### src/rtl/div_unit.sv
// Iterative RV32M divider (DIV/DIVU/REM/REMU): restoring radix-2, one quotient bit per cycle.
// Optional result cache for DIV+REM pairs is enabled by defining DIV_RESULT_CACHE_EN.
module div_unit #(
    parameter int XLEN = 32
) (
    input  logic            clk,
    input  logic            rst_n,
    input  logic            start,
    input  logic [1:0]      op,
    input  logic [XLEN-1:0] dividend,
    input  logic [XLEN-1:0] divisor,
    input  logic            flush,
    input  logic            hold,
    output logic            stall_req_ex,
    output logic            busy,
    output logic            result_valid,
    output logic [XLEN-1:0] result
);
    localparam int CNT_W = $clog2(XLEN + 1);
    localparam logic [XLEN-1:0] MIN_NEG = {1'b1, {(XLEN-1){1'b0}}};

    typedef enum logic [1:0] {IDLE, CALC, DONE} state_t;
    state_t state, state_next;

    logic [CNT_W-1:0] cnt;
    logic [XLEN-1:0]  rem, quo, dvs;
    logic             neg_q, neg_r, sel_rem;

    function automatic logic [XLEN-1:0] magnitude(input logic signed [XLEN-1:0] v, input logic sgn);
        return (sgn && v < 0) ? $unsigned(-v) : $unsigned(v);
    endfunction

    function automatic logic [XLEN-1:0] apply_sign(input logic [XLEN-1:0] v, input logic neg);
        return neg ? -v : v;
    endfunction

    logic            is_signed, go, div_zero, ovf, hit, iter_ge;
    logic [XLEN:0]   rem_sh, diff;
    logic [XLEN-1:0] rem_nx, quo_nx, done_q, done_r, hit_q, hit_r;
    logic            done_entry, done_sel;

    assign is_signed = ~op[0];
    assign go        = start & ~flush;
    assign div_zero  = (divisor == '0);
    assign ovf       = is_signed && (dividend == MIN_NEG) && (divisor == '1);

    // The shifted remainder needs XLEN+1 bits; the borrow of the subtract decides the quotient bit.
    assign rem_sh  = {rem, quo[XLEN-1]};
    assign diff    = rem_sh - {1'b0, dvs};
    assign iter_ge = ~diff[XLEN];
    assign rem_nx  = iter_ge ? diff[XLEN-1:0] : rem_sh[XLEN-1:0];
    assign quo_nx  = {quo[XLEN-2:0], iter_ge};

`ifdef DIV_RESULT_CACHE_EN
    logic            cache_valid, cache_sgn, op_sgn;
    logic [XLEN-1:0] cache_a, cache_b, cache_q, cache_r, op_a, op_b;

    assign hit   = cache_valid && (dividend == cache_a) && (divisor == cache_b) && (is_signed == cache_sgn);
    assign hit_q = cache_q;
    assign hit_r = cache_r;
`else
    assign hit   = 1'b0;
    assign hit_q = '0;
    assign hit_r = '0;
`endif

    always_comb begin
        state_next = state;
        done_entry = 1'b0;
        done_sel   = sel_rem;
        done_q     = apply_sign(quo_nx, neg_q);
        done_r     = apply_sign(rem_nx, neg_r);
        case (state)
            IDLE: begin
                if (go) begin
                    done_sel = op[1];
                    if (div_zero || ovf || hit) begin
                        state_next = DONE;
                        done_entry = 1'b1;
                    end else begin
                        state_next = CALC;
                    end
                    if (div_zero) begin
                        done_q = '1;
                        done_r = dividend;
                    end else if (ovf) begin
                        done_q = dividend;
                        done_r = '0;
                    end else begin
                        done_q = hit_q;
                        done_r = hit_r;
                    end
                end
            end
            CALC: begin
                if (cnt == CNT_W'(1)) begin
                    state_next = DONE;
                    done_entry = 1'b1;
                end
            end
            DONE: begin
                if (!hold) state_next = IDLE;
            end
            default: state_next = IDLE;
        endcase
        if (flush) begin
            state_next = IDLE;
            done_entry = 1'b0;
        end
    end

    always_ff @(posedge clk or negedge rst_n) begin
        if (!rst_n) begin
            state  <= IDLE;
            cnt    <= '0;
            result <= '0;
        end else begin
            state <= state_next;
            if (state == IDLE && go) cnt <= CNT_W'(XLEN);
            else if (state == CALC)  cnt <= cnt - CNT_W'(1);
            if (done_entry) result <= done_sel ? done_r : done_q;
        end
    end

    // Datapath registers carry no reset; they are loaded before use.
    always_ff @(posedge clk) begin
        if (state == IDLE && go) begin
            rem     <= '0;
            quo     <= magnitude(dividend, is_signed);
            dvs     <= magnitude(divisor, is_signed);
            neg_q   <= is_signed & (dividend[XLEN-1] ^ divisor[XLEN-1]);
            neg_r   <= is_signed & dividend[XLEN-1];
            sel_rem <= op[1];
`ifdef DIV_RESULT_CACHE_EN
            op_a    <= dividend;
            op_b    <= divisor;
            op_sgn  <= is_signed;
`endif
        end else if (state == CALC) begin
            rem <= rem_nx;
            quo <= quo_nx;
        end
    end

`ifdef DIV_RESULT_CACHE_EN
    always_ff @(posedge clk or negedge rst_n) begin
        if (!rst_n) cache_valid <= 1'b0;
        else if (done_entry) cache_valid <= 1'b1;
    end

    always_ff @(posedge clk) begin
        if (done_entry) begin
            cache_q   <= done_q;
            cache_r   <= done_r;
            cache_a   <= (state == IDLE) ? dividend : op_a;
            cache_b   <= (state == IDLE) ? divisor : op_b;
            cache_sgn <= (state == IDLE) ? is_signed : op_sgn;
        end
    end
`endif

    assign stall_req_ex = rst_n & start & ~flush & (state != DONE);
    assign busy         = (state != IDLE);
    assign result_valid = (state == DONE);

endmodule

### config.mk
export PLATFORM = asap7
export DESIGN_NAME = div_unit
export DESIGN_NICKNAME = d
export VERILOG_FILES = /design/src/rtl/div_unit.sv
export SDC_FILE = /design/constraint.sdc
export NUM_CORES = 1
export LEC_CHECK = 0
export BUFFER_PORTS_ARGS = -buffer_cell BUFx3_ASAP7_75t_R
export CAP_MARGIN = 40
export CORE_MARGIN = 1
export CORE_UTILIZATION = 46
export CORNER = TC
export DETAILED_ROUTE_END_ITERATION = 16
export PLACE_DENSITY = 0.76
export REMOVE_ABC_BUFFERS = 1
export SLEW_MARGIN = 30
export SYNTH_ARGS = -nofsm -noshare
export SYNTH_HDL_FRONTEND = slang
export SYNTH_SLANG_ARGS = --single-unit
### constraint.sdc
# times in ps, capacitances in fF
create_clock -name clk -period 1120 [get_ports clk]
set_clock_uncertainty 10 [all_clocks]
set_input_delay 224 -clock clk [delete_from_list [all_inputs] [get_ports clk]]
set_output_delay 224 -clock clk [all_outputs]
set_load 0.5 [all_outputs]
==> results of run 1 <==
## stage by stage
stage               instance area [um^2]  instances
floorplan                            185       1473
global placement                     199       1738
detailed placement                   200       1740
CTS                                  206       1772
global route                         206       1772
finish                               206       1772
## final timing paths
path                            slack [ps]    endpoint
worst max register to register         282  result[21]
max in group asynchronous              881   result[6]
min in group asynchronous              125   result[7]
worst min register to register          47   result[8]
worst max-delay path                   282  result[21]
worst min-delay path                    47   result[8]
## registers in the layout, summed over array words and instances, names as in the netlist
name and flops:
cnt 6, dvs 32, neg_r 1, sel_rem 1, result 32, quo 32
state 2, neg_q 1, rem 32
## final cells by class
type	count	area (um^2)
fill	2109	206
multi-input combinational	1196	135
sequential	139	44.0
timing repair buffer	117	10.8
clock buffer	27	5.70
tap	150	4.37
inverter	98	4.29
tie	40	1.75
clock inverter	5	0.423
## metal layers
layer	up-vias	GRT usage	wire, um
M4	96	0.0240	487
M1	5609	-	-
M5	2	0.0219	98
M6	0	0	0
M2	8404	0.260	1760
M3	1000	0.221	2270
M7	-	0	0
## synth_stat cells (6+ instances only)
library cell	instances	area share
DFFHQNx1	99	0.15
AND5x1	14	0.0085
INVx1	98	0.022
XNOR2x2	97	0.081
AOI21x1	22	0.013
AO21x1	165	0.075
AO32x1	13	0.0079
OR3x1	74	0.034
AND4x1	35	0.019
AOI211x1	9	0.0082
OA211x2	39	0.024
OAI21x1	41	0.025
OA21x2	98	0.052
OR2x2	42	0.019
AND2x2	98	0.045
OAI22x1	28	0.021
AO211x2	8	0.0097
XOR2x2	76	0.064
DFFASRHQNx1	40	0.079
BUFx2	78	0.030
AND3x1	83	0.038
NAND2x1	87	0.040
BUFx3	6	0.0027
OR4x1	19	0.010
NOR3x1	8	0.0067
MAJx2	12	0.0082
AO31x2	6	0.0073
NOR2x1	24	0.011
AO221x1	27	0.021
BUFx6f	9	0.0069
AO22x1	27	0.019
## cell families (layout without fill, tap and decap cells)
| logic type | Yosys count | in the layout | synth area share |
|---|---|---|---|
| flops | 139 | 139 | 0.230 |
| xor+xnor | 177 | 177 | 0.149 |
| fa+ha+maj | 14 | 14 | 0.0100 |
| simple gates | 505 | 505 | 0.247 |
| other cells | 1 | 40 | 0.000228 |
| buf+inv | 196 | 247 | 0.0658 |
| compound gates | 500 | 500 | 0.299 |
## where the power goes
group,internal (W),leakage [nW],switching [W]
logic,0.000372,141,0.000352
clock network,0.000108,9.05,0.0000625
registers,0.000232,28.9,0.0000745
## critical path: stages, from the launching register on
cell	delay (ps)
DFFHQNx1	59
INVx1	24
AND2x2	27
FAx1	26
MAJx2	38
OA211x2	38
AO21x1	37
AO32x1	66
AOI211x1	59
XNOR2x2	104
OA21x2	51
OA221x2	36
AND5x1	87
AND4x2	60
OR3x1	20
AND3x1	30
OA21x2	25
==> results.ini, run 1 <==
[worst_setup_path]
cp-start-kind=flip-flop
end_kind=flip-flop
crit_required_ps=1178
path_class=reg -> reg
r2r-start=dvs[0]
reg2regPathDepth=16
arrival_ps=895
critPathMaxFanout=31
crit_start=dvs[0]

[clock_tree]
clk_pin_slew_worst_paths_ps=16
insertion_delay_ps=89
ctsHoldBuffers=0
post_cts_resized=0
clockBufferDepth=2
clock-sinks=139
numCtsBuffers=17
cts_tree=built
cts_setup_buffers=0
root_buffer=BUFx4
htreeDepth=4

[yosys]
syn_avg_cell_area_um2=0.125
yosys.cell_types.count=57
synth_area_um2=192
synth_flop_cell=DFFHQNx1
syn_inst=1532
synth-seq-cells=139
ys_warn_count=1
synth_seq_area_share=0.230
async_flop_share=0.288

[global_route]
grt_pass1_vias=13100
grt_pass1_wl_um=7030
grt_max_degree=89
grt_overflow=0
track_usage=0.109

[pwr]
vdd_drop_max_mv=2.24
p_leak_nw=179
fin_total_pwr_w=0.00120
powerDensity_nw_per_um2=5830

[placement]
port_buffers=105
dp_hpwl_um=3500
preCtsSetupSlack_ps=236
gp_congestion=0.597

[status]
outcome=complete, no violations

[routing]
antenna_left=0
drt-total-wl_um=4620
drc=0
drtPass1Iterations=4
num_vias=15100
wl_per_cell_um=2.61
via_per_inst=8.53
drt_iter0_drc=297

[hold_path]
hold_class=reg -> reg
hold_depth=1
min_from=result[8]

[flow_run]
drv_cap=0

[sta]
setup_viol=0
max_freq_mhz=1190
hold_slack_ps=46.6
period_share=0.748
layout_setup_ws_ps=282
max_slew_margin=0.320
fin_tns_setup_ps=0
period_needed_ps=838
grt_setup_unrepaired=no
final_max_slew_viol_count=0
worst_slew_pin_slew_ps=218
hold_violations=0

[layout]
syn_to_final_growth_pct=7.66
drive_gt1_frac=0.401
diodes=0
nets=1681
final_cell_mix=AO21x1 (164), BUFx3 (114), DFFHQNx1 (99)
postLayoutCoreUtil=0.500
layout_commonest_cell=AO21x1

[floorplanning]
rows=75
die_w_um=22.4
top_level_ports=106
die_area_um2=502
start_util=0.465
core_um2=412
fp.dieH_um=22.4

(Power assumes the default switching activity.)
==> inputs of run 2 (changes only) <==
--- a/config.mk
+++ b/config.mk
@@ -5,13 +5,14 @@
 export SDC_FILE = /design/constraint.sdc
 export NUM_CORES = 1
 export LEC_CHECK = 0
+export ABC_AREA = 1
 export BUFFER_PORTS_ARGS = -buffer_cell BUFx3_ASAP7_75t_R
 export CAP_MARGIN = 40
 export CORE_MARGIN = 1
 export CORE_UTILIZATION = 46
 export CORNER = TC
 export DETAILED_ROUTE_END_ITERATION = 16
-export PLACE_DENSITY = 0.76
+export PLACE_DENSITY = 0.78
 export REMOVE_ABC_BUFFERS = 1
 export SLEW_MARGIN = 30
 export SYNTH_ARGS = -nofsm -noshare
==> constraint.sdc (replaced) <==
# times in ps, capacitances in fF
create_clock -name clk -period 715 [get_ports clk]
set_clock_uncertainty 10 [all_clocks]
set_input_delay 143 -clock clk [delete_from_list [all_inputs] [get_ports clk]]
set_output_delay 143 -clock clk [all_outputs]
set_load 0.5 [all_outputs]
==> results.ini, run 2 <==
[clock_tree]
cts_setup_buffers=0  ; unchanged
clock-sinks=139  ; unchanged
clockBufferDepth=2  ; unchanged
htreeDepth=4  ; unchanged
numCtsBuffers=17  ; unchanged
root_buffer=BUFx8
clk_pin_slew_worst_paths_ps=14  ; -2 ps
insertion_delay_ps=82  ; -7 ps
cts_tree=built
post_cts_resized=0  ; unchanged
ctsHoldBuffers=0  ; unchanged

[floorplanning]
die_area_um2=546  ; +8.8%
fp.dieH_um=23.4  ; +4.3%
die_w_um=23.4  ; +4.3%
rows=78  ; +4.0%
core_um2=449  ; +9.0%
top_level_ports=106  ; unchanged
start_util=0.467  ; +0.00294

[layout]
drive_gt1_frac=0.230  ; -0.171
postLayoutCoreUtil=0.511  ; +0.0106
syn_to_final_growth_pct=9.25
layout_commonest_cell=INVx1
nFillCells=2302  ; +9.2%
diodes=0  ; unchanged
nets=2056  ; +22%
final_cell_mix=INVx1 (277), NAND2x1 (219), NOR2x1 (214), AO21x1 (160), AOI21x1 (135)

[pwr]
vdd_drop_max_mv=4.79  ; +110%
powerDensity_nw_per_um2=13000  ; +120%
p_leak_nw=183  ; +2.1%

[hold_path]
hold_class=reg -> reg

[routing]
wl_per_cell_um=2.34  ; -10%
drt-m2-wl_um=1770  ; +0.34%
wl_m3_um=2550  ; +12%
drt_iter0_drc=374  ; +26%
wl_m4_um=604  ; +24%
drt-total-wl_um=5030  ; +8.8%
drc=0  ; unchanged
drtPass1Iterations=6  ; +2
via_per_inst=7.56  ; -11%
antenna_left=0  ; unchanged
num_vias=16300  ; +7.8%

[status]
outcome=complete, no violations

[placement]
gp_congestion=0.652  ; +9.2%
dp_hpwl_um=4150  ; +19%
preCtsSetupSlack_ps=41.6  ; -194 ps
port_buffers=105  ; unchanged

[yosys]
synth_flop_cell=DFFHQNx1
yosysMostFrequentCell=INVx1
synth_top_area_share=0.137  ; -0.0133
synth-seq-cells=139  ; unchanged
syn_avg_cell_area_um2=0.112  ; -10%
yosysTopAreaCell=DFFHQNx1
async_flop_share=0.288  ; unchanged
synth_common_cells=INVx1 (278), NAND2x1 (219), NOR2x1 (214)
synth_area_um2=210  ; +9.7%
yosys.cell_types.count=48  ; -16%
synth_seq_area_share=0.210  ; -0.0202
synthTopCellsByArea=DFFHQNx1 (14%), NAND2x1 (9.1%), NOR2x1 (8.9%)
ys_warn_count=1  ; unchanged
syn_inst=1868  ; +22%

[sta]
hold_slack_ps=46.9  ; +0.381 ps
hold_violations=0  ; unchanged
final_max_slew_viol_count=0  ; unchanged
period_share=0.918  ; +0.170
max_freq_mhz=1520  ; +28%
worst_slew_pin_slew_ps=223  ; +5.15 ps
setup_viol=0  ; unchanged
grt_setup_unrepaired=no
max_slew_margin=0.304  ; -0.0161
fin_tns_setup_ps=0  ; unchanged
period_needed_ps=656  ; -181 ps
layout_setup_ws_ps=58.5  ; -224 ps

[global_route]
grt_pass1_vias=14800  ; +13%
grt_max_degree=57  ; -36%
grt_overflow=0  ; unchanged
grt_pass1_wl_um=7690  ; +9.4%
track_usage=0.112  ; +0.00330

[flow_run]
drv_cap=0  ; unchanged

[worst_setup_path]
cp_top_family=simple AND/OR/NAND/NOR gates
cp-start-kind=flip-flop
crit_required_ps=764  ; -414 ps
arrival_ps=706  ; -190 ps
max_stage_delay_ps=75  ; -30 ps
critPathMaxFanout=18  ; -42%
slowest_stage=DFFHQNx1
crit_buf_inv=3  ; +2
path_class=reg -> reg
end_kind=flip-flop
path_cells=NAND2x1 -> INVx1 -> FAx1 -> INVx1 -> AOI21x1 -> OAI21x1 -> OAI21x1 -> NAND2x1 -> AOI21x1 -> OAI21x1 -> BUFx3 -> AOI21x1 -> NOR2x1 -> NAND2x1 -> NOR2x1 -> NAND2x1 -> NOR2x2 -> AOI21x1 -> NOR3x1 -> OAI21x1 -> NAND2x1 -> OAI21x1

## run 2: changes by cell type after synthesis, moves of 24 or more
cell and change:
BUFx2 -26, AND2x2 -30, OAI21x1 +93, OR3x1 -51, NOR2x1 +190, OA211x2 -35
AND3x1 -29, OA21x2 -56, OR2x2 -34, XNOR2x2 -67, AOI21x1 +113, AND4x1 -24
NAND2x1 +132, INVx1 +180
## run 2: worst paths after layout
check	depth (start not counted)	start	slack, ps	end
worst max-delay path	22	quo[31]	59	result[27]
worst min-delay path	1	quo[2]	47	quo[2]
worst max register to register	22	quo[31]	59	result[27]
worst min register to register	1	quo[2]	47	quo[2]
max in group asynchronous	1	rst_n	586	cnt[5]
min in group asynchronous	1	rst_n	64	result[25]
## run 2: metal layers
layer,global-route usage,vias up,share of wire
M1,-,6296,-
M2,0.252,8835,0.35
M3,0.236,1032,0.51
M4,0.0341,118,0.12
M5,0.0192,2,0.021
M6,0,0,0.00040
M7,0,-,0
## run 2: area by class of cell
class                   count  area (um^2)  share of cell area
multi-input cells        1368          147               0.640
flip-flops and latches    139         44.0               0.192
inverters                 287         12.8              0.0556
repair buffers            131         12.1              0.0527
clock buffers              22         6.17              0.0269
well taps                 156         4.55              0.0198
tie cells                  40         1.75             0.00763
clock inverters            10         1.34             0.00585
## run 2: metrics by stage
| step | instances | total power [W] | cell area [um^2] |
|---|---|---|---|
| after global routing | 2153 | 0.00309 | 229 |
| after floorplan | 1834 | 0.00237 | 205 |
| after detailed placement | 2121 | 0.00267 | 222 |
| after CTS | 2153 | 0.00297 | 229 |
| final | 2153 | 0.00299 | 229 |
| after global placement | 2119 | 0.00264 | 221 |
## run 2: logic make-up after synthesis
kind of cell               count (synthesis)  share of synthesized area
adders and majority gates                  1                   0.000972
AOI/OAI and AO/OA                        561                      0.293
and+or+nand+nor                          670                      0.300
other                                      1                   0.000208
DFF                                      139                      0.210
xor gates and xnor gates                 136                      0.104
buffers and inverters                    360                     0.0914
## run 2: where the power goes
part	leakage (nW)	switching (W)	internal, W
combinational	143	0.00129	0.000870
sequential	29.5	0.000132	0.000395
clock	10.8	0.000115	0.000188
total	183	0.00153	0.00145
